--- src/rtl/aes_pkg.sv ---
// rtl/aes_pkg.sv - shared widths, issue-state encoding and FIFO entry type for the AES input packer
// Ports: none (package). Imported by aes_blk_fifo and aes_in_packer.
package aes_pkg;

    localparam int BLOCK_W       = 128;
    localparam int WORD_W        = 32;
    localparam int WORDS_PER_BLK = 4;

    typedef enum logic [1:0] {
        IDLE  = 2'd0,
        ISSUE = 2'd1,
        WAIT  = 2'd2
    } issue_state_e;

    // One queued block together with the mode captured on its first word.
    typedef struct packed {
        logic               mode;
        logic [BLOCK_W-1:0] data;
    } fifo_entry_t;

endpackage

--- src/rtl/aes_in_packer_if.sv ---
// rtl/aes_in_packer_if.sv - word stream, AES core handshake and status signals of the packer
// Ports: none; master drives s_* and the core status inputs, slave (the packer) drives
// s_ready, the aes_data_in* issue outputs, blk_count and pad_seen.
interface aes_in_packer_if #(
    parameter int CNT_W = 16
);

    logic              s_valid;
    logic              s_ready;
    logic [31:0]       s_data;
    logic              s_last;
    logic              s_mode;
    logic              aes_rk_ready;
    logic              aes_busy;
    logic              aes_done;
    logic              aes_data_in_valid;
    logic [127:0]      aes_data_in;
    logic              aes_slt_module;
    logic [CNT_W-1:0]  blk_count;
    logic              pad_seen;

    modport master (
        output s_valid, s_data, s_last, s_mode, aes_rk_ready, aes_busy, aes_done,
        input  s_ready, aes_data_in_valid, aes_data_in, aes_slt_module, blk_count, pad_seen
    );

    modport slave (
        input  s_valid, s_data, s_last, s_mode, aes_rk_ready, aes_busy, aes_done,
        output s_ready, aes_data_in_valid, aes_data_in, aes_slt_module, blk_count, pad_seen
    );

endinterface

--- src/rtl/aes_blk_fifo.sv ---
// rtl/aes_blk_fifo.sv - two-entry queue of assembled blocks awaiting issue to the core
// Ports: clk, rst (sync, active-high); push/wr_data enqueue; pop dequeues the head;
// count is the occupancy 0..2; rd_data is the current head entry.
module aes_blk_fifo
    import aes_pkg::*;
(
    input  logic        clk,
    input  logic        rst,
    input  logic        push,
    input  fifo_entry_t wr_data,
    input  logic        pop,
    output logic [1:0]  count,
    output fifo_entry_t rd_data
);

    fifo_entry_t mem_q [2];
    logic        wr_ptr_q;
    logic        rd_ptr_q;
    logic [1:0]  count_q;
    logic        push_ok;
    logic        pop_ok;

    // A push into a full queue is only accepted when the head leaves on the same edge.
    assign pop_ok  = pop && (count_q != 2'd0);
    assign push_ok = push && ((count_q != 2'd2) || pop_ok);

    always_ff @(posedge clk) begin
        if (rst) begin
            mem_q[0] <= '0;
            mem_q[1] <= '0;
            wr_ptr_q <= 1'b0;
            rd_ptr_q <= 1'b0;
            count_q  <= 2'd0;
        end else begin
            if (push_ok) begin
                mem_q[wr_ptr_q] <= wr_data;
                wr_ptr_q        <= ~wr_ptr_q;
            end
            if (pop_ok) begin
                rd_ptr_q <= ~rd_ptr_q;
            end
            case ({push_ok, pop_ok})
                2'b10:   count_q <= count_q + 2'd1;
                2'b01:   count_q <= count_q - 2'd1;
                default: count_q <= count_q;
            endcase
        end
    end

    assign count   = count_q;
    assign rd_data = mem_q[rd_ptr_q];

endmodule

--- src/rtl/aes_in_packer.sv ---
// rtl/aes_in_packer.sv - packs 32-bit words into 128-bit blocks and issues them to the AES core
// Ports: clk, rst (sync, active-high); bus (slave) carries the word stream, the core
// handshake (rk_ready/busy/done in, data_in_valid/data_in/slt_module out) and status.
module aes_in_packer
    import aes_pkg::*;
#(
    parameter int CNT_W = 16
) (
    input  logic            clk,
    input  logic            rst,
    aes_in_packer_if.slave  bus
);

    logic [1:0]         word_cnt_q, word_cnt_d;
    logic [95:0]        partial_q, partial_d;
    logic               mode_q, mode_d;
    logic               cur_mode;
    logic               accept;
    logic               complete;
    logic [BLOCK_W-1:0] blk;
    fifo_entry_t        fifo_wr;
    fifo_entry_t        fifo_rd;
    logic [1:0]         fifo_count;

    issue_state_e       state_q, state_d;
    logic               issue;
    logic [BLOCK_W-1:0] data_q;
    logic               slt_q;
    logic               valid_q;
    logic               pad_q;
    logic [CNT_W-1:0]   cnt_q;

    // Ready stays low while full even mid-block; this keeps the push path free of stall cases.
    assign bus.s_ready = !rst && (fifo_count < 2'd2);
    assign accept      = bus.s_valid && bus.s_ready;
    assign cur_mode    = (word_cnt_q == 2'd0) ? bus.s_mode : mode_q;
    assign complete    = accept && ((word_cnt_q == 2'd3) || bus.s_last);

    // blk is the block as it would look if the current word closed it. The partial register
    // is cleared on every completion, so words beyond the current one are already zero.
    always_comb begin
        blk        = {partial_q, 32'h0};
        partial_d  = partial_q;
        word_cnt_d = word_cnt_q;
        mode_d     = mode_q;
        case (word_cnt_q)
            2'd0:    blk[127:96] = bus.s_data;
            2'd1:    blk[95:64]  = bus.s_data;
            2'd2:    blk[63:32]  = bus.s_data;
            default: blk[31:0]   = bus.s_data;
        endcase
        if (accept) begin
            if (complete) begin
                partial_d  = '0;
                word_cnt_d = 2'd0;
            end else begin
                partial_d  = blk[127:32];
                word_cnt_d = word_cnt_q + 2'd1;
                mode_d     = cur_mode;
            end
        end
        fifo_wr.mode = cur_mode;
        fifo_wr.data = blk;
    end

    aes_blk_fifo u_fifo (
        .clk     (clk),
        .rst     (rst),
        .push    (complete),
        .wr_data (fifo_wr),
        .pop     (issue),
        .count   (fifo_count),
        .rd_data (fifo_rd)
    );

    always_comb begin
        state_d = state_q;
        issue   = 1'b0;
        case (state_q)
            IDLE: begin
                if ((fifo_count != 2'd0) && bus.aes_rk_ready && !bus.aes_busy) begin
                    state_d = ISSUE;
                    issue   = 1'b1;
                end
            end
            ISSUE:   state_d = WAIT;
            WAIT:    if (bus.aes_done) state_d = IDLE;
            default: state_d = IDLE;
        endcase
    end

    always_ff @(posedge clk) begin
        if (rst) begin
            state_q    <= IDLE;
            word_cnt_q <= 2'd0;
            partial_q  <= '0;
            mode_q     <= 1'b0;
            data_q     <= '0;
            slt_q      <= 1'b0;
            valid_q    <= 1'b0;
            pad_q      <= 1'b0;
            cnt_q      <= '0;
        end else begin
            state_q    <= state_d;
            word_cnt_q <= word_cnt_d;
            partial_q  <= partial_d;
            mode_q     <= mode_d;
            valid_q    <= issue;
            if (issue) begin
                data_q <= fifo_rd.data;
                slt_q  <= fifo_rd.mode;
                cnt_q  <= cnt_q + 1'b1;
            end
            if (complete && (word_cnt_q != 2'd3)) begin
                pad_q <= 1'b1;
            end
        end
    end

    assign bus.aes_data_in_valid = valid_q;
    assign bus.aes_data_in       = data_q;
    assign bus.aes_slt_module    = slt_q;
    assign bus.blk_count         = cnt_q;
    assign bus.pad_seen          = pad_q;

endmodule

--- src/flat_wrapper.sv ---
// flat-port wrapper written by rule: the top's interface ports become plain ports
module aes_in_packer_flat import aes_pkg::*;
#(
    parameter int CNT_W = 16
)
  (clk, rst, bus_s_valid, bus_s_data, bus_s_last, bus_s_mode, bus_aes_rk_ready, bus_aes_busy, bus_aes_done, bus_s_ready, bus_aes_data_in_valid, bus_aes_data_in, bus_aes_slt_module, bus_blk_count, bus_pad_seen);
  aes_in_packer_if #(.CNT_W(CNT_W)) bus_i ();
  input  logic clk;
  input  logic rst;
  input wire logic [$bits(bus_i.s_valid)-1:0] bus_s_valid;
  input wire logic [$bits(bus_i.s_data)-1:0] bus_s_data;
  input wire logic [$bits(bus_i.s_last)-1:0] bus_s_last;
  input wire logic [$bits(bus_i.s_mode)-1:0] bus_s_mode;
  input wire logic [$bits(bus_i.aes_rk_ready)-1:0] bus_aes_rk_ready;
  input wire logic [$bits(bus_i.aes_busy)-1:0] bus_aes_busy;
  input wire logic [$bits(bus_i.aes_done)-1:0] bus_aes_done;
  output wire logic [$bits(bus_i.s_ready)-1:0] bus_s_ready;
  output wire logic [$bits(bus_i.aes_data_in_valid)-1:0] bus_aes_data_in_valid;
  output wire logic [$bits(bus_i.aes_data_in)-1:0] bus_aes_data_in;
  output wire logic [$bits(bus_i.aes_slt_module)-1:0] bus_aes_slt_module;
  output wire logic [$bits(bus_i.blk_count)-1:0] bus_blk_count;
  output wire logic [$bits(bus_i.pad_seen)-1:0] bus_pad_seen;
  assign bus_i.s_valid = bus_s_valid;
  assign bus_i.s_data = bus_s_data;
  assign bus_i.s_last = bus_s_last;
  assign bus_i.s_mode = bus_s_mode;
  assign bus_i.aes_rk_ready = bus_aes_rk_ready;
  assign bus_i.aes_busy = bus_aes_busy;
  assign bus_i.aes_done = bus_aes_done;
  assign bus_s_ready = bus_i.s_ready;
  assign bus_aes_data_in_valid = bus_i.aes_data_in_valid;
  assign bus_aes_data_in = bus_i.aes_data_in;
  assign bus_aes_slt_module = bus_i.aes_slt_module;
  assign bus_blk_count = bus_i.blk_count;
  assign bus_pad_seen = bus_i.pad_seen;
  aes_in_packer #(.CNT_W(CNT_W)) u_core (.clk(clk), .rst(rst), .bus(bus_i));
endmodule
--- config.mk ---
export PLATFORM = asap7
export DESIGN_NAME = aes_in_packer_flat
export DESIGN_NICKNAME = d
export VERILOG_FILES = /design/src/rtl/aes_pkg.sv /design/src/rtl/aes_in_packer_if.sv /design/src/rtl/aes_blk_fifo.sv /design/src/rtl/aes_in_packer.sv /design/src/flat_wrapper.sv
export SDC_FILE = /design/constraint.sdc
export NUM_CORES = 1
export LEC_CHECK = 0
export BUFFER_PORTS_ARGS = -buffer_cell BUFx2_ASAP7_75t_R
export CAP_MARGIN = 0
export CORE_UTILIZATION = 56
export CORNER = BC
export DETAILED_ROUTE_END_ITERATION = 8
export PLACE_DENSITY = 0.77
export SYNTH_ARGS = -nofsm -noshare
export SYNTH_HDL_FRONTEND = slang
export SYNTH_HIERARCHICAL = 1
export SYNTH_MINIMUM_KEEP_SIZE = 0
export SYNTH_SLANG_ARGS = --single-unit
--- constraint.sdc ---
# times in ps, capacitances in fF
create_clock -name clk -period 330 [get_ports clk]
set_clock_uncertainty 20 [all_clocks]
set_input_delay 0 -clock clk [delete_from_list [all_inputs] [get_ports clk]]
set_output_delay 0 -clock clk [all_outputs]
set_load 2 [all_outputs]
--- asap7_excerpts/config.mk ---
# From asap7/config.mk (excerpt)
# The design's config.mk overrides what is set with ?=.
export DONT_USE_CELLS          = *x1p*_ASAP7* *xp*_ASAP7*
export DONT_USE_CELLS          += SDF* ICG*
export IO_PLACER_H             ?= M4
export IO_PLACER_V             ?= M5
export PLACE_DENSITY ?= 0.60
export MIN_ROUTING_LAYER       ?= M2
export MIN_CLK_ROUTING_LAYER   ?= M4
export MAX_ROUTING_LAYER       ?= M7
--- asap7_excerpts/tech.lef ---
# From asap7/lef/asap7_tech_1x_201209.lef (excerpt)
LAYER M2
  TYPE ROUTING ;
  DIRECTION HORIZONTAL ;
  WIDTH 0.018 ;
  PITCH 0.045 0.036 ;
END M2
LAYER M3
  TYPE ROUTING ;
  DIRECTION VERTICAL ;
  PITCH 0.036 ;
  WIDTH 0.018 ;
END M3
LAYER M4
  TYPE ROUTING ;
  DIRECTION HORIZONTAL ;
  PITCH 0.048 ;
  WIDTH 0.024 ;
END M4
LAYER M5
  TYPE ROUTING ;
  DIRECTION VERTICAL ;
  PITCH 0.048 ;
  WIDTH 0.024 ;
END M5
LAYER M6
  TYPE ROUTING ;
  DIRECTION HORIZONTAL ;
  PITCH 0.064 ;
  WIDTH 0.032 ;
END M6
LAYER M7
  TYPE ROUTING ;
  DIRECTION VERTICAL ;
  PITCH 0.064 ;
  WIDTH 0.032 ;
  TYPE ROUTING ;
  DIRECTION VERTICAL ;
END M7
# From asap7/lef/asap7sc7p5t_28_R_1x_220121a.lef (excerpt)
SITE asap7sc7p5t
  CLASS CORE ;
  SIZE 0.054 BY 0.270 ;
END asap7sc7p5t
--- asap7_excerpts/setRC.tcl ---
# From asap7/setRC.tcl (excerpt)
# Resistance in kohm and capacitance in fF, per um of wire. Final timing uses extracted values instead.
set_layer_rc -layer M2 -resistance 4.62311E-02 -capacitance 1.84542E-01
set_layer_rc -layer M3 -resistance 3.63251E-02 -capacitance 1.53955E-01
set_layer_rc -layer M4 -resistance 2.03083E-02 -capacitance 1.89434E-01
set_layer_rc -layer M5 -resistance 1.93005E-02 -capacitance 1.71593E-01
set_layer_rc -layer M6 -resistance 1.18619E-02 -capacitance 1.76146E-01
set_layer_rc -layer M7 -resistance 1.25311E-02 -capacitance 1.47030E-01
set_wire_rc -signal -resistance 3.23151E-02 -capacitance 1.73323E-01
set_wire_rc -clock -resistance 5.13971E-02 -capacitance 1.44549E-01
--- asap7_excerpts/cells.lib ---
/* Excerpt of the cell library that the flow read, with its values unchanged. It holds, for a
   selection of cell families, the type with the most total area after synthesis of the first run.
   Some cells of the worst setup path after layout of the first run are included. Some of that
   path's arcs have their delay table, with only the index points near the path's slews and loads.
   Units and nominal conditions, the same in each file, are given once. Other cells, attributes and
   tables are omitted. */
/* asap7/lib/NLDM/asap7sc7p5t_AO_RVT_FF_nldm_211120.lib.gz */
library (asap7sc7p5t_AO_RVT_FF_nldm_211120) {
  delay_model : table_lookup;
  capacitive_load_unit (1,ff);
  leakage_power_unit : "1pW";
  time_unit : "1ps";
  voltage_unit : "1V";
  nom_temperature : 0;
  nom_voltage : 0.77;
  operating_conditions (PVT_0P77V_0C) {
    process : 1;
    temperature : 0;
    voltage : 0.77;
  }
  cell (AO21x1_ASAP7_75t_R) {
    area : 0.08748;
    leakage_power () {
      value : 82.0151;
    }
    pin (Y) {
      direction : output;
      function : "(A1 * A2) + (B)";
    }
    pin (A1) {
      direction : input;
      capacitance : 0.620008;
    }
    pin (A2) {
      direction : input;
      capacitance : 0.634173;
    }
    pin (B) {
      direction : input;
      capacitance : 0.634463;
    }
  }
}
/* asap7/lib/NLDM/asap7sc7p5t_INVBUF_RVT_FF_nldm_220122.lib.gz */
library (asap7sc7p5t_INVBUF_RVT_FF_nldm_211120) {
  lu_table_template (delay_template_7x7_x1) {
    variable_1 : input_net_transition;
    variable_2 : total_output_net_capacitance;
  }
  cell (BUFx16f_ASAP7_75t_R) {
    area : 0.32076;
    pin (Y) {
      direction : output;
      function : "A";
      timing () {
        related_pin : "A";
        timing_sense : positive_unate;
        timing_type : combinational;
        cell_rise (delay_template_7x7_x1) {
          index_1 ("80, 160");
          index_2 ("23.04, 46.08, 92.16");
          values ( \
            "31.6045, 36.6105, 45.7797", \
            "38.506, 43.7962, 52.9194" \
          );
        }
      }
    }
    pin (A) {
      direction : input;
      capacitance : 2.5975;
    }
  }
  cell (BUFx2_ASAP7_75t_R) {
    area : 0.0729;
    pin (Y) {
      direction : output;
      function : "A";
      timing () {
        related_pin : "A";
        timing_sense : positive_unate;
        timing_type : combinational;
        cell_fall (delay_template_7x7_x1) {
          index_1 ("10, 20, 40");
          index_2 ("1.44, 2.88, 5.76");
          values ( \
            "15.033, 17.2451, 21.0313", \
            "18.1586, 20.3794, 24.1683", \
            "22.9131, 25.2633, 29.1814" \
          );
        }
      }
    }
    pin (A) {
      direction : input;
      capacitance : 0.577042;
    }
  }
  cell (INVx1_ASAP7_75t_R) {
    area : 0.04374;
    leakage_power () {
      value : 32.6162;
    }
    pin (Y) {
      direction : output;
      function : "!A";
    }
    pin (A) {
      direction : input;
      capacitance : 0.683716;
    }
  }
  cell (INVx3_ASAP7_75t_R) {
    area : 0.0729;
    pin (Y) {
      direction : output;
      function : "!A";
      timing () {
        related_pin : "A";
        timing_sense : negative_unate;
        timing_type : combinational;
        cell_rise (delay_template_7x7_x1) {
          index_1 ("5, 10, 20, 40");
          index_2 ("1.44, 2.88, 5.76, 11.52, 23.04");
          values ( \
            "4.33433, 5.65107, 8.23892, 13.3623, 23.5217", \
            "5.52383, 7.24391, 9.95335, 15.153, 25.1597", \
            "7.22276, 9.47072, 13.0249, 18.538, 28.7518", \
            "9.57215, 12.661, 17.4437, 24.6843, 35.7871" \
          );
        }
      }
    }
    pin (A) {
      direction : input;
      capacitance : 1.95945;
    }
  }
}
/* asap7/lib/NLDM/asap7sc7p5t_OA_RVT_FF_nldm_211120.lib.gz */
library (asap7sc7p5t_OA_RVT_FF_nldm_211120) {
  lu_table_template (delay_template_7x7_x1) {
    variable_1 : input_net_transition;
    variable_2 : total_output_net_capacitance;
  }
  cell (OA211x2_ASAP7_75t_R) {
    area : 0.11664;
    pin (Y) {
      direction : output;
      function : "(A1 * B * C) + (A2 * B * C)";
      timing () {
        related_pin : "A1";
        timing_sense : positive_unate;
        timing_type : combinational;
        cell_rise (delay_template_7x7_x1) {
          index_1 ("80, 160");
          index_2 ("1.44, 2.88, 5.76");
          values ( \
            "33.9644, 36.8678, 41.6748", \
            "41.4382, 44.5349, 49.4355" \
          );
        }
      }
    }
    pin (A1) {
      direction : input;
      capacitance : 0.541166;
    }
    pin (A2) {
      direction : input;
      capacitance : 0.570419;
    }
    pin (B) {
      direction : input;
      capacitance : 0.437017;
    }
    pin (C) {
      direction : input;
      capacitance : 0.447261;
    }
  }
  cell (OA21x2_ASAP7_75t_R) {
    area : 0.10206;
    leakage_power () {
      value : 118.393;
    }
    pin (Y) {
      direction : output;
      function : "(A1 * B) + (A2 * B)";
    }
    pin (A1) {
      direction : input;
      capacitance : 0.618357;
    }
    pin (A2) {
      direction : input;
      capacitance : 0.64849;
    }
    pin (B) {
      direction : input;
      capacitance : 0.636321;
    }
  }
}
/* asap7/lib/NLDM/asap7sc7p5t_SIMPLE_RVT_FF_nldm_211120.lib.gz */
library (asap7sc7p5t_SIMPLE_RVT_FF_nldm_250407) {
  lu_table_template (delay_template_7x7) {
    variable_1 : input_net_transition;
    variable_2 : total_output_net_capacitance;
  }
  cell (NAND2x1_ASAP7_75t_R) {
    area : 0.08748;
    cell_leakage_power : 73.0228;
    leakage_power () {
      value : 73.0228;
    }
    pin (Y) {
      direction : output;
      function : "(!A) + (!B)";
    }
    pin (A) {
      direction : input;
      capacitance : 1.07898;
    }
    pin (B) {
      direction : input;
      capacitance : 1.08055;
    }
  }
  cell (NOR2x1_ASAP7_75t_R) {
    area : 0.08748;
    pin (Y) {
      direction : output;
      function : "(!A * !B)";
      timing () {
        related_pin : "A";
        timing_sense : negative_unate;
        timing_type : combinational;
        cell_fall (delay_template_7x7) {
          index_1 ("20, 40");
          index_2 ("1.44, 2.88");
          values ( \
            "13.0528, 16.8839", \
            "16.8677, 21.8466" \
          );
        }
      }
    }
    pin (A) {
      direction : input;
      capacitance : 1.08944;
    }
    pin (B) {
      direction : input;
      capacitance : 1.10419;
    }
  }
  cell (OR4x2_ASAP7_75t_R) {
    area : 0.11664;
    pin (Y) {
      direction : output;
      function : "(A) + (B) + (C) + (D)";
      timing () {
        related_pin : "D";
        timing_sense : positive_unate;
        timing_type : combinational;
        cell_fall (delay_template_7x7) {
          index_1 ("5, 10, 20, 40");
          index_2 ("1.44, 2.88");
          values ( \
            "31.6042, 34.883", \
            "32.4115, 35.6892", \
            "33.878, 37.1541", \
            "36.5125, 39.7872" \
          );
        }
      }
    }
    pin (A) {
      direction : input;
      capacitance : 0.656953;
    }
    pin (B) {
      direction : input;
      capacitance : 0.61397;
    }
    pin (C) {
      direction : input;
      capacitance : 0.611683;
    }
    pin (D) {
      direction : input;
      capacitance : 0.629715;
    }
  }
}
/* asap7/lib/NLDM/asap7sc7p5t_SEQ_RVT_FF_nldm_220123.lib */
library (asap7sc7p5t_SEQ_RVT_FF_nldm_220123) {
  lu_table_template (delay_template_7x7) {
    variable_1 : input_net_transition;
    variable_2 : total_output_net_capacitance;
  }
  cell (DFFHQNx1_ASAP7_75t_R) {
    area : 0.2916;
    leakage_power () {
      value : 150.698;
    }
    pin (QN) {
      direction : output;
      function : "IQN";
    }
    pin (CLK) {
      direction : input;
      capacitance : 0.52201;
    }
    pin (D) {
      direction : input;
      capacitance : 0.62135;
    }
    ff (IQN,IQNN) {
      clocked_on : "CLK";
      next_state : "!D";
    }
  }
  cell (DFFHQNx2_ASAP7_75t_R) {
    area : 0.30618;
    pin (QN) {
      direction : output;
      function : "IQN";
      timing () {
        related_pin : "CLK";
        timing_sense : non_unate;
        timing_type : rising_edge;
        cell_fall (delay_template_7x7) {
          index_1 ("5, 10, 20");
          index_2 ("1.44, 2.88, 5.76");
          values ( \
            "39.9083, 43.9944, 50.5164", \
            "41.4538, 45.5373, 52.0612", \
            "44.188, 48.2708, 54.794" \
          );
        }
      }
    }
    pin (CLK) {
      direction : input;
      capacitance : 0.521959;
    }
    pin (D) {
      direction : input;
      capacitance : 0.621553;
    }
    ff (IQN,IQNN) {
      clocked_on : "CLK";
      next_state : "!D";
    }
  }
}
### Yosys cells after proc, flatten, opt, wreduce, memory -nomap -nowiden

Memories as Yosys holds them, arrays and structs flattened. A register that Yosys moved wholly into a read port is not among the register bits.
Cells that the tools add are included.

| storage, ports and cells | value |
|---|---|
| word-level logic and storage cells | 71 |
| memories kept | 1 |
| flip-flop bits (word level) | 123 |
| bits of input ports | 40 |
| memory bits (writable) | 258 |

Memories:

| name | depth | width | rd ports | clocked after Yosys merged registers in | write ports | line | source |
|---|---|---|---|---|---|---|---|
| u_core.u_fifo.mem_q | 2 | 129 | 1 | 1 | 2 | aes_blk_fifo.sv:16 | `fifo_entry_t mem_q [2];` |

| operators by class | value |
|---|---|
| reductions and logical operators | 20 |
| muxes and demuxes | 21 |
| $lt $le $gt $ge | 1 |
| $add $sub $neg | 4 |
| bitwise gates (word level) | 3 |
| eq/ne operators | 11 |

Operators by type and width:

| kind | number |
|---|---|
| 129-bit 2-to-1 mux | 1 |
| 129-bit OR reduction | 1 |
| 32-bit 2-to-1 mux | 4 |
| 96-bit 2-to-1 mux | 1 |
| 16-bit by 1-bit adder with 16-bit output (second input constant) | 1 |
| 1-bit 2-to-1 mux | 10 |
| 2-bit equality test (second input constant) | 4 |
| 1-bit logical AND | 8 |
| 2-bit by 1-bit equality test with 1-bit output (second input constant) | 3 |
| 2-bit 2-to-1 mux | 3 |
| 2-bit != test (second input constant) | 3 |
| 2-bit case mux with 3 select lines | 1 |
| 2-bit by 1-bit adder with 2-bit output (second input constant) | 2 |
| 2-bit logical NOT | 2 |
| 2-bit case mux with 2 select lines | 1 |
| 2-bit AND reduction | 2 |
| 2-bit nonzero test | 2 |
| 1-bit inverter | 3 |
| 3-bit OR reduction | 1 |
| 1-bit logical NOT | 2 |
| 1-bit logical OR | 2 |
| 2-bit less-than comparator (second input constant) | 1 |
| 2-bit by 1-bit != test with 1-bit output (second input constant) | 1 |
| 2-bit by 1-bit subtractor with 2-bit output (second input constant) | 1 |

### Depth between registers and ports, before layout

Gate-level depths: netlist of the first run.

| depth | value |
|---|---|
| word-level depth | 13 |
| gate-level depth with buffers | 12 |

### Hierarchy

The synthesis of the first run kept the hierarchy.

By module, submodules not included:

| module | cells each | sequential area each (um^2) | area each (um^2) | times used |
|---|---|---|---|---|
| aes_blk_fifo | 1448 | 76.691 | 183.183 | 1 |
| aes_in_packer | 1491 | 72.317 | 180.092 | 1 |

### Worst setup path before layout of the first run

Ideal clock, no wire load.

| path | value |
|---|---|
| kind | flip-flop to flip-flop |
| start point | register u_core.u_fifo.count_q[1] (netlist: u_core/u_fifo/count[1]) |
| end point | memory u_core/u_fifo/mem_q[0][101] (netlist bit) |
| period minus slack after synthesis | 319.6 ps |
| setup slack | 10.4 ps |
| cell stages (with the launch flop) | 13 |
| data arrival time | 284.5 ps |
| path buffers | 4 |
| setup time | 15.1 ps |
| path through | DFFHQNx1 > INVx3 > NOR2x1 > AND2x2 > BUFx2 > BUFx2 > OA21x2 > INVx2 > AO31x2 > OA21x2 > BUFx3 > BUFx4f > AO22x2 |

RTL lines:

| item | line | source |
|---|---|---|
| from (decl) | aes_blk_fifo.sv:19 | `logic [1:0] count_q;` |
| from (signal assigned) | aes_blk_fifo.sv:43 | `2'b10: count_q <= count_q + 2'd1;` |
| from (signal assigned) | aes_blk_fifo.sv:44 | `2'b01: count_q <= count_q - 2'd1;` |
| from (signal assigned) | aes_blk_fifo.sv:45 | `default: count_q <= count_q;` |
| to (decl) | aes_blk_fifo.sv:16 |  |

### Worst setup path in the final report of the first run

| path | value |
|---|---|
| start point | register u_core.u_fifo.count_q[1] (netlist: u_core/u_fifo/count[1]) |
| end point | register u_core.data_q[68] (netlist: u_core/bus.aes_data_in[68]), read port of u_core.u_fifo.mem_q |

| between the ends | value |
|---|---|
| longest elaborated chain between the ends | 5 |

RTL lines:

| item | line | source |
|---|---|---|
| 2-bit nonzero test | aes_in_packer.sv:81 | `if ((fifo_count != 2'd0) && bus.aes_rk_ready && !bus.aes_busy) begin` |
| 1-bit logical AND (2 in series) | aes_in_packer.sv:81 |  |
| 1-bit 2-to-1 mux | aes_in_packer.sv:81 |  |
| 1-bit 2-to-1 mux | aes_in_packer.sv:79 | `case (state_q)` |
| to (decl) | aes_in_packer.sv:27 | `logic [BLOCK_W-1:0] data_q;` |

Every way passes these cells.
A chain may end at the register's enable or synchronous reset.

### Use of the excerpt's cells after synthesis of the first run

Instances and area:

| cell | number | area (um^2) |
|---|---|---|
| DFFHQNx1 | 511 | 149.008 |
| OA21x2 | 301 | 30.720 |
| INVx1 | 481 | 21.039 |
| AO21x1 | 232 | 20.295 |
| NAND2x1 | 200 | 17.496 |
| OA211x2 | 136 | 15.863 |
| BUFx2 | 188 | 13.705 |
| NOR2x1 | 140 | 12.247 |
| INVx3 | 1 | 0.073 |
| other types (25) | 749 | 82.829 |
| all cells | 2939 | 363.275 |

### Slew, load and delay along the final worst setup path of the first run

Loads are pin plus wire capacitance. Wire resistance can move a delay away from a plain table lookup.

| start of the path | value |
|---|---|
| kind | flip-flop to flip-flop |
| launch clock arrival | 72.5 ps |

Arc by arc:

| cell | pins | transitions | wire delay to the input (ps) | slew at the input (ps) | fanout | load capacitance (fF) | arc delay (ps) |
|---|---|---|---|---|---|---|---|
| DFFHQNx2 | CLK->QN | rise->fall | 0.0 | 13.8 | 5 | 5.07 | 51.3 |
| INVx3 | A->Y | fall->rise | 0.4 | 28.0 | 6 | 6.81 | 15.7 |
| NOR2x1 | A->Y | rise->fall | 0.4 | 20.5 | 2 | 1.66 | 13.7 |
| OR4x2 | D->Y | fall->fall | 0.2 | 15.2 | 2 | 2.24 | 34.9 |
| BUFx2 | A->Y | fall->fall | 0.2 | 14.3 | 1 | 2.03 | 17.2 |
| INVx3 | A->Y | fall->rise | 0.1 | 8.7 | 2 | 2.14 | 5.9 |
| BUFx6f | A->Y | rise->rise | 0.1 | 7.1 | 73 | 61.38 | 16.8 |
| BUFx16f | A->Y | rise->rise | 47.3 | 155.3 | 38 | 29.79 | 33.7 |
| OA211x2 | A1->Y | rise->rise | 33.7 | 107.4 | 1 | 0.87 | 35.3 |

| at the end point | value |
|---|---|
| data arrival time | 379.6 ps |
| required time | 374.0 ps |
| setup slack | -5.7 ps |

==> out/summary.txt, run 1 <==
Die Span X -> 27.5 µm
Largest net degree at the start of global routing -> 148
Most frequent CP cell -> INVx3
Skew-Pair Late Insertion Delay -> 76 ps
Final ANT Viol Nets -> 0
Final HPWL DP -> 5090 µm
# setup viols final -> 20
Total Routing Usage GR -> 12.9%
CP Depth -> 8
H-tree levels -> 1
Worst hold path stage count -> 7
First-pass GRT wire length -> 12,900 µm
WL per Instance -> 2.44 µm
Worst IR drop on VDD -> 0.00680 V
Final Power -> 0.00456 W
Max Slew Vio Count -> 41
GPL Wtd Cong -> 0.575
Share of the synthesized area in the top cell type -> 41.0%
Die extent in y -> 27.5 µm
Ys async rst share -> 0%
Relative slew slack -> -8.96%
I/O Pins -> 188
Max Cap Viol -> 0
CTS Buf Count -> 26
Worst path top cell family by delay -> buffers and inverters
Placed Area -> 368 µm²
Failing checks -> slew limit, setup timing
Synthesized area -> 363 µm²
Critical-path cell list -> INVx3 > NOR2x1 > OR4x2 > BUFx2 > INVx3 > BUFx6f > BUFx16f > OA211x2
CP max stage delay -> 51 ps
Fin worst setup slack -> -5.66 ps
Initial core utilization -> 56.3%
WL final -> 8490 µm
Die area -> 755 µm²
Share of layout cells above drive strength 1 -> 41.5%
# rows -> 94
Post-synth top flop -> DFFHQNx1
Critical path capture point type -> register
Status -> complete, but fails checks
Register area share after synthesis -> 41.0%
Number of synthesized register bits -> 511
Crit-path max FO -> 73
Pwr/cell area -> 11,400 nW/µm²
Setup TNS -> -62.2 ps
Highest clock rate -> 2980 MHz
Leakage -> 272 nW
Final Cycle Share -> 102%
Area Growth Syn to Fin -> 10.0%
CTS tree -> built
Hold Path Class -> input pin to register
Gr ovfl total -> 0
Synth Instances -> 2,939
# port buffers -> 187
Fin area -> 400 µm²
Worst Tran Pin Value -> 349 ps
Clock buffer depth -> 3
WP data arrival -> 380 ps
Clock transition at path regs -> 14 ps
Yosys cell types -> 34
Worst setup path class -> register to register
Final hold viol count -> 0
Synth Area per Inst -> 0.124 µm²
Nets -> 3,271
Routed vias -> 26,799
Drt drc -> 0
Yosys top cell by area -> DFFHQNx1
Hold Slack -> 4.78 ps
RSZ-0062 raised after global routing -> false
Min Tclk post-route -> 336 ps
Synth cell count leaders -> 511 x DFFHQNx1, 481 x INVx1, 301 x OA21x2, 232 x AO21x1, 200 x NAND2x1
Sink Count -> 511
DRT Pass-1 Iters -> 4
Root Driver -> BUFx8
Vias in the first global route -> 24,440
Buffers & Inverters on Critical Path -> 5
Synth Warn # -> 34
CP Launch Type -> register
Vias per inst -> 7.69
Req. time, crit path -> 374 ps
Cells after DPL -> 3,160
Flop2flop setup slack -> -6 ps
Max stage delay cell, worst path -> DFFHQNx2
Post-Layout Cell Count -> 3,485
Most common cell in the netlist -> DFFHQNx1
Most area-consuming cells after synthesis -> DFFHQNx1 41%, OA21x2 8.5%, INVx1 5.8%
CORE AREA -> 646 µm²
Synth Net Count -> 2,979
Diodes inserted -> 0
Worst R2R Path Depth -> 8
Starting DRC count in detailed routing -> 591
-- worst register-to-register path, stage by stage, from the launching register on --
cell	delay (ps)
DFFHQNx2	51
INVx3	16
NOR2x1	14
OR4x2	35
BUFx2	17
INVx3	6
BUFx6f	17
BUFx16f	81
OA211x2	69
-- sequential cells by signal (all words and copies together), names as in the netlist, 2 cells and up, named ones only --
signal,cells
u_core/partial_q,96
u_core/bus.blk_count,16
u_core/u_fifo/mem_q,258
u_core/bus.aes_data_in,128
u_core/state_q,2
u_core/word_cnt_q,2
u_core/u_fifo/count,2
-- report_power, final --
part           switching, W  internal [W]
registers         0.0000224       0.00239
logic              0.000265      0.000183
clock network      0.000825      0.000873
total               0.00111       0.00345
-- path summary, 6_finish.rpt --
| path | from | end |
|---|---|---|
| worst max-delay path | u_core/u_fifo/count[1] | u_core/bus.aes_data_in[68] |
| worst min-delay path | bus_aes_busy | u_core/bus.blk_count[3] |
| worst max register to register | u_core/u_fifo/count[1] | u_core/bus.aes_data_in[68] |
| worst min register to register | u_core/partial_q[19] | u_core/partial_q[19] |
-- layout make-up --
class | instances | area, µm²
clock inverter | 5 | 0.423
multi-input combinational | 1686 | 171
sequential | 511 | 149
fill | 3166 | 246
timing repair buffer | 522 | 40.6
clock buffer | 41 | 10.3
tap | 236 | 6.88
inverter | 484 | 21.3
-- repair_timing --
action	in CTS	in global routing
hold buffers	276	0
endpoints found under the hold margin	436	0
gates resized for setup	0	3
setup endpoints to repair	0	105
setup buffers	0	0
-- kinds of logic after synthesis --
kind of cell / synth area share [%]
flops: 41.0
simple gates: 19.4
compound gates: 27.4
xor+xnor: 0.177
buf+inv: 11.9
-- through the flow --
step | util [%] | worst slack (ps)
floorplan | - | 10.4
global placement | 57.0 | 24.4
detailed placement | 57.0 | 20.0
CTS | 61.8 | 7.68
global route | 61.9 | 2.20
finish | 61.9 | -5.66
-- cells in the final DEF, fill, tap and decap left out, drive strengths merged --
master	count
OR5	3
XOR2	2
NOR3	2
NAND2	200
OR3	73
AO21	232
AOI21	65
AND2	71
OA211	136
OR4	137
AOI211	1
DFFHQN	511
OR2	135
AND3	7
XNOR2	2
AND4	3
AND5	4
AO22	129
OA21	302
NOR2	141
INV	489
OAI21	2
OA31	4
AO31	3
OAI22	32
BUF	563
-- metal layers --
metal	share of wire, %	global-route usage (%)	wire length [µm]	vias up
M4	10	2.71	882	212
M6	0	0	0	0
M3	52	27.8	4420	1816
M2	35	29.7	3010	14504
M7	0	0	0	-
M5	2.2	1.99	190	0
M1	-	-	-	10267
Power figures use the tool's default switching activity.
==> inputs of run 2 (changes only) <==
--- a/config.mk
+++ b/config.mk
@@ -7,10 +7,10 @@
 export LEC_CHECK = 0
 export BUFFER_PORTS_ARGS = -buffer_cell BUFx2_ASAP7_75t_R
 export CAP_MARGIN = 0
-export CORE_UTILIZATION = 56
+export CORE_UTILIZATION = 50
 export CORNER = BC
 export DETAILED_ROUTE_END_ITERATION = 8
-export PLACE_DENSITY = 0.77
+export PLACE_DENSITY = 0.7
 export SYNTH_ARGS = -nofsm -noshare
 export SYNTH_HDL_FRONTEND = slang
 export SYNTH_HIERARCHICAL = 1
==> run 2 against run 1 <==
  * The run ends with setup timing unresolved
  * Routed wire length grew 0.42%
  * Final area fell by 0.47%
  * First-iteration DRC count is 6.8% higher
  * Count of clock-buffer cells in the layout increased by 2
  * Register-to-register slack hardly changed
  * Hold slack better by 2.1 ps
  * Non-clock buffer count decreased by 36
  * Power rose by 0.34%
  * Via count is 1.5% lower
  * Sequential share of layout area up 0.17 points
  * Highest routed layer unchanged
==> out/summary.txt, run 2 (synthesis results as in run 1) <==
Status -> complete, but fails checks
Failing checks -> setup timing
Req. time, crit path -> 372 ps (-2 ps)
Skew-Pair Late Insertion Delay -> 77 ps (about the same)
Final hold viol count -> 0 (unchanged)
DRT Pass-1 Iters -> 4 (unchanged)
Initial core utilization -> 50.5% (-5.7 points)
Leakage -> 269 nW (-0.86%)
Pwr/cell area -> 11,500 nW/µm² (+0.82%)
I/O Pins -> 188 (unchanged)
Worst path top cell family by delay -> buffers and inverters
Worst setup path class -> register to register
Diodes inserted -> 0 (unchanged)
Starting DRC count in detailed routing -> 631 (+6.8%)
Die area -> 838 µm² (+11%)
Critical path origin -> u_core/u_fifo/count[1]
Hold_sp -> bus_s_data[17]
Root Driver -> BUFx8
Nets -> 3,237 (-1.0%)
Clock transition at path regs -> 16 ps (+2 ps)
Top reg by flops -> u_core/u_fifo/mem_q
Worst hold path stage count -> 9 (+2)
Max Slew Vio Count -> 0 (-100%)
# port buffers -> 187 (unchanged)
Share of layout cells above drive strength 1 -> 40.8% (-0.69 points)
Worst R2R Path Depth -> 7 (-1)
RSZ-0062 raised after global routing -> false
Worst Hold Path EP -> u_core/u_fifo/mem_q[0][17]
Vias in the first global route -> 24,326 (-0.47%)
Core Util, Final -> 55.3% (-6.6 points)
Highest clock rate -> 2990 MHz (+0.32%)
Largest net degree at the start of global routing -> 148 (unchanged)
Crit-path max FO -> 147 (+100%)
Sink Count -> 511 (unchanged)
Leading cell type in the layout, fill and taps excluded -> DFFHQNx1
Hold Slack -> 6.85 ps (+2.07 ps)
Die Span X -> 29.0 µm (+5.4%)
Fin worst setup slack -> -4.59 ps (+1.07 ps)
Routed vias -> 26,399 (-1.5%)
Critical path capture point type -> register
CORE AREA -> 719 µm² (+11%)
WL final -> 8530 µm (+0.42%)
Worst Tran Pin Value -> 254 ps (-94.9 ps)
Relative slew slack -> 20.7% (+30 points)
Gr ovfl total -> 0 (unchanged)
Area Growth Syn to Fin -> 9.49%
Worst r2r src -> u_core/u_fifo/count[1]
Flop2flop setup slack -> -5 ps (about the same)
CP max stage delay -> 51 ps (about the same)
Final HPWL DP -> 5100 µm (+0.25%)
Max stage delay cell, worst path -> DFFHQNx1
Total Routing Usage GR -> 11.8% (-1.1 points)
WL per Instance -> 2.46 µm (+1.0%)
Final ANT Viol Nets -> 0 (unchanged)
Vias per inst -> 7.62 (-0.90%)
Max FFs per register -> 258 (unchanged)
Die extent in y -> 29.0 µm (+5.4%)
Most frequent cells in the layout -> 507 x DFFHQNx1, 480 x INVx1, 428 x BUFx2
Max Cap Viol -> 0 (unchanged)
Most frequent CP cell -> INVx3
Buffers & Inverters on Critical Path -> 4 (-1)
Final Cycle Share -> 101% (-0.32 points)
CTS Buf Count -> 27 (+3.8%)
CP Launch Type -> register
Drt drc -> 0 (unchanged)
CTS tree -> built
H-tree levels -> 1 (unchanged)
Critical-path cell list -> INVx3 > NOR2x1 > OR4x2 > BUFx2 > INVx3 > BUFx6f > OA211x2
WP data arrival -> 377 ps (-3 ps)
Clock buffer depth -> 3 (unchanged)
Hold Path Class -> input pin to register
Min Tclk post-route -> 335 ps (-1.07 ps)
Reg2reg end -> u_core/bus.aes_data_in[77]
# setup viols final -> 20 (unchanged)
GPL Wtd Cong -> 0.570 (-0.85%)
Worst IR drop on VDD -> 0.00811 V (+19%)
# rows -> 99 (+5.3%)
First-pass GRT wire length -> 13,000 µm (+0.38%)
run 2: how the worst max path moves through the flow:
stage                                       end  slack [ps]  cells after the start
floorplan           u_core/u_fifo/mem_q[0][101]          10                     12
global placement     u_core/u_fifo/mem_q[1][75]          17                      9
detailed placement   u_core/u_fifo/mem_q[1][74]          15                      9
CTS                  u_core/u_fifo/mem_q[1][92]           2                     10
global route        u_core/u_fifo/mem_q[1][115]         0.9                     10
finish               u_core/bus.aes_data_in[77]          -5                      7
run 2: stage by stage:
stage | instance area [µm²] | total power, W | setup slack, ps | std cells | TNS, ps
2_1_floorplan | 363 | 0.00282 | 10.4 | 2939 | 0
3_3_place_gp | 368 | 0.00287 | 17.3 | 3170 | 0
3_5_place_dp | 368 | 0.00288 | 14.5 | 3170 | 0
4_1_cts | 397 | 0.00457 | 2.31 | 3457 | 0
5_1_grt | 398 | 0.00466 | 0.938 | 3464 | 0
6_report | 398 | 0.00457 | -4.59 | 3464 | -57.6
run 2: metal layers:
layer | wire length [µm] | global-route usage [%] | part of all wire [%] | vias up
M6 | 0 | 0 | 0 | 0
M4 | 944 | 3.29 | 11 | 191
M1 | - | - | - | 10203
M7 | 0 | 0 | 0 | -
M2 | 3220 | 27.7 | 38 | 14312
M5 | 227 | 2.25 | 2.7 | 0
M3 | 4140 | 24.2 | 49 | 1693
run 2: final cells by class:
type | count | area, µm²
clock buffers | 43 | 10.4
fillers | 3584 | 321
multi-input cells | 1687 | 171
flip-flops and latches | 511 | 149
inverters | 484 | 21.3
well taps | 248 | 7.23
clock inverters | 5 | 0.481
repair buffers | 486 | 38.0
run 2: worst register-to-register path: stages, from the launching register on:
cell and delay, ps:
DFFHQNx1 51, INVx3 18, NOR2x1 14, OR4x2 35, BUFx2 20, INVx3 7, BUFx6f 36, OA211x2 118
run 2: power by group:
group / leakage [nW] / total, W / internal, W / switching, W
Sequential: 84.4 / 0.00241 / 0.00239 / 0.0000220
Combinational: 174 / 0.000441 / 0.000176 / 0.000265
Clock: 10.5 / 0.00172 / 0.000882 / 0.000838
Total: 269 / 0.00457 / 0.00345 / 0.00112
run 2: repair_timing:
item,4_1_cts,5_1_grt
endpoints found under the setup margin,0,185
setup buffers,0,4
hold endpoints to repair,458,0
hold buffers,239,0
resized for setup,0,4
==> inputs of run 3 (changes only) <==
--- a/config.mk
+++ b/config.mk
@@ -10,7 +10,10 @@
 export CORE_UTILIZATION = 50
 export CORNER = BC
 export DETAILED_ROUTE_END_ITERATION = 8
+export MAX_ROUTING_LAYER = M5
 export PLACE_DENSITY = 0.7
+export SKIP_CTS_REPAIR_TIMING = 1
+export SKIP_LAST_GASP = 1
 export SYNTH_ARGS = -nofsm -noshare
 export SYNTH_HDL_FRONTEND = slang
 export SYNTH_HIERARCHICAL = 1
==> run 3 against run 2 <==
  * The run ends with slew limit, setup timing unresolved
  * Combinational power barely moved
  * Register-to-register slack improved by 9 ps
  * Sequential power barely moved
  * Setup slack got worse by 1.8 ps
  * Die area did not move
  * Via count fell by 0.52%
  * Critical path type is now input pin to register
  * Critical endpoint is now u_core/u_fifo/mem_q[1][88]
  * Largest cell class unchanged
  * Highest routed layer unchanged
==> out/summary.txt, run 3 (synthesis results as in run 1) <==
Critical path origin -> rst
Sink Count -> 511 (unchanged)
Failing checks -> slew limit, setup timing
Worst IR drop on VDD -> 0.00762 V (-6.2%)
Min Tclk post-route -> 336 ps (+1.81 ps)
Worst path top cell family by delay -> buffers and inverters
Hold Slack -> 1.12 ps (-5.73 ps)
Register area -> 149 µm² (unchanged)
I/O Pins -> 188 (unchanged)
Die extent in y -> 29.0 µm (unchanged)
Final Cycle Share -> 102% (+0.55 points)
Clock network power share -> 40.3% (+2.7 points)
Total Routing Usage GR -> 14.6% (+2.8 points)
Gr ovfl total -> 0 (unchanged)
Final HPWL DP -> 5120 µm (+0.34%)
CTS tree -> built
Hold_sp -> bus_s_valid
WL final -> 8600 µm (+0.84%)
Relative slew slack -> -14.0% (-35 points)
Diodes inserted -> 0 (unchanged)
Status -> complete, but fails checks
Highest clock rate -> 2970 MHz (-0.54%)
Skew-Pair Late Insertion Delay -> 77 ps (about the same)
Max stage delay cell, worst path -> OR4x1
DRT Pass-1 Iters -> 4 (unchanged)
Nets -> 3,227 (-0.31%)
Vias per inst -> 7.60 (-0.26%)
Routed vias -> 26,262 (-0.52%)
Area Growth Syn to Fin -> 9.70%
# fillers -> 3,544 (-1.1%)
Largest net degree at the start of global routing -> 148 (unchanged)
GPL Wtd Cong -> 0.626 (+9.9%)
Clock transition at path regs -> 15 ps (about the same)
Final hold viol count -> 0 (unchanged)
Max Slew Vio Count -> 65 (+65)
Leading cell type in the layout, fill and taps excluded -> DFFHQNx1
Die Span X -> 29.0 µm (unchanged)
Area of the multi-input gates -> 171 µm² (-0.15%)
Comb pwr share -> 9.3% (-0.3 points)
Die area -> 838 µm² (unchanged)
H-tree levels -> 1 (unchanged)
Starting DRC count in detailed routing -> 634 (+0.48%)
Top reg by flops -> u_core/u_fifo/mem_q
Max FFs per register -> 258 (unchanged)
Vias in the first global route -> 22,970 (-5.6%)
Req. time, crit path -> 377 ps (+5 ps)
# rows -> 99 (unchanged)
Setup WS pre-CTS -> 13.7 ps (-0.840 ps)
Most frequent CP cell -> BUFx2
Net switching fraction of the power -> 23.7% (-0.92 points)
Final ANT Viol Nets -> 0 (unchanged)
Fin worst setup slack -> -6.40 ps (-1.81 ps)
Sw Pwr -> 0.00113 W (+0.68%)
First-pass GRT wire length -> 12,200 µm (-5.6%)
Worst setup path class -> input pin to register
Initial core utilization -> 50.5% (unchanged)
# setup viols final -> 8 (-60%)
Max Cap Viol -> 0 (unchanged)
# port buffers -> 187 (unchanged)
Share of layout cells above drive strength 1 -> 40.7% (-0.13 points)
Leakage -> 270 nW (+0.32%)
Drt drc -> 0 (unchanged)
Critical-path cell list -> BUFx2 > BUFx2 > BUFx2 > BUFx8 > BUFx2 > BUFx2 > BUFx3 > BUFx6f > OR4x1 > OA21x2
CP max stage delay -> 62 ps (+11 ps)
CORE AREA -> 719 µm² (unchanged)
Worst r2r src -> u_core/u_fifo/count[1]
WL per Instance -> 2.49 µm (+1.1%)
WP data arrival -> 383 ps (+7 ps)
Hold Path Class -> input pin to register
Worst Tran Pin Value -> 365 ps (+111 ps)
CTS Buf Count -> 27 (unchanged)
Critical path capture point type -> register
Int Power -> 0.00365 W (+5.8%)
Most frequent cells in the layout -> 507 x DFFHQNx1, 480 x INVx1, 425 x BUFx2
Pwr/cell area -> 12,000 nW/µm² (+4.4%)
Flop pwr share -> 50.4% (-2.4 points)
Crit-path max FO -> 100 (-32%)
CP Launch Type -> input pin
Root Driver -> BUFx8
Clock buffer depth -> 3 (unchanged)
RSZ-0062 raised after global routing -> false
Buffers & Inverters on Critical Path -> 8 (+4)
## run 3: cell types whose count changed in the layout (fill, tap and decap cells not counted), sizes merged
| cell | change |
|---|---|
| OA21 | -1 |
| INV | -3 |
| NOR3 | -1 |
| BUF | -4 |
## run 3: worst paths after layout
kind | to | slack (ps) | depth (start not counted)
max | u_core/u_fifo/mem_q[1][88] | -6 | 10
min | u_core/partial_q[63] | 1 | 5
max reg2reg | u_core/u_fifo/mem_q[0][45] | 4 | 9
min reg2reg | u_core/u_fifo/mem_q[0][109] | 26 | 2
## run 3: layout make-up
type                            instances  area share [%]
Sequential cell                       511            37.4
Tap cell                              248            1.81
Multi-Input combinational cell       1685            42.9
Timing Repair Buffer                  478            9.33
Clock buffer                           47            3.16
Inverter                              484            5.34
Clock inverter                          2          0.0512
## run 3: power by group through the flow
stage	Clock (W)	Sequential (W)	Combinational (W)
6_report	0.00193	0.00241	0.000443
5_1_grt	0.00200	0.00241	0.000458
4_1_cts	0.00194	0.00242	0.000383
3_5_place_dp	0	0.00249	0.000382
3_3_place_gp	0	0.00249	0.000380
2_1_floorplan	0	0.00249	0.000327
## run 3: stage by stage
stage / TNS [ps] / std cells / power, W / util [%] / area (µm²)
final: -32.2 / 3455 / 0.00478 / 55.4 / 399
after global routing: 0 / 3455 / 0.00487 / 55.4 / 399
after CTS: 0 / 3220 / 0.00474 / 53.1 / 381
after detailed placement: 0 / 3171 / 0.00288 / 51.3 / 369
after global placement: 0 / 3171 / 0.00287 / 51.3 / 369
after floorplan: 0 / 2939 / 0.00282 / - / 363
## run 3: worst register-to-register path: stages (launching register included)
cell	delay, ps
DFFHQNx1	51
INVx3	18
NOR2x1	15
OR4x2	39
INVx3	9
INVx1	14
AO31x2	28
OA21x2	47
BUFx6f	33
AO22x2	43
## run 3: routing by layer
metal / vias to the layer above / global-route usage (%) / wire length (µm)
M7: - / - / 0
M6: 0 / - / 0
M5: 0 / 1.94 / 223
M4: 193 / 3.15 / 896
M3: 1577 / 22.3 / 4220
M2: 14313 / 27.2 / 3260
M1: 10179 / - / -
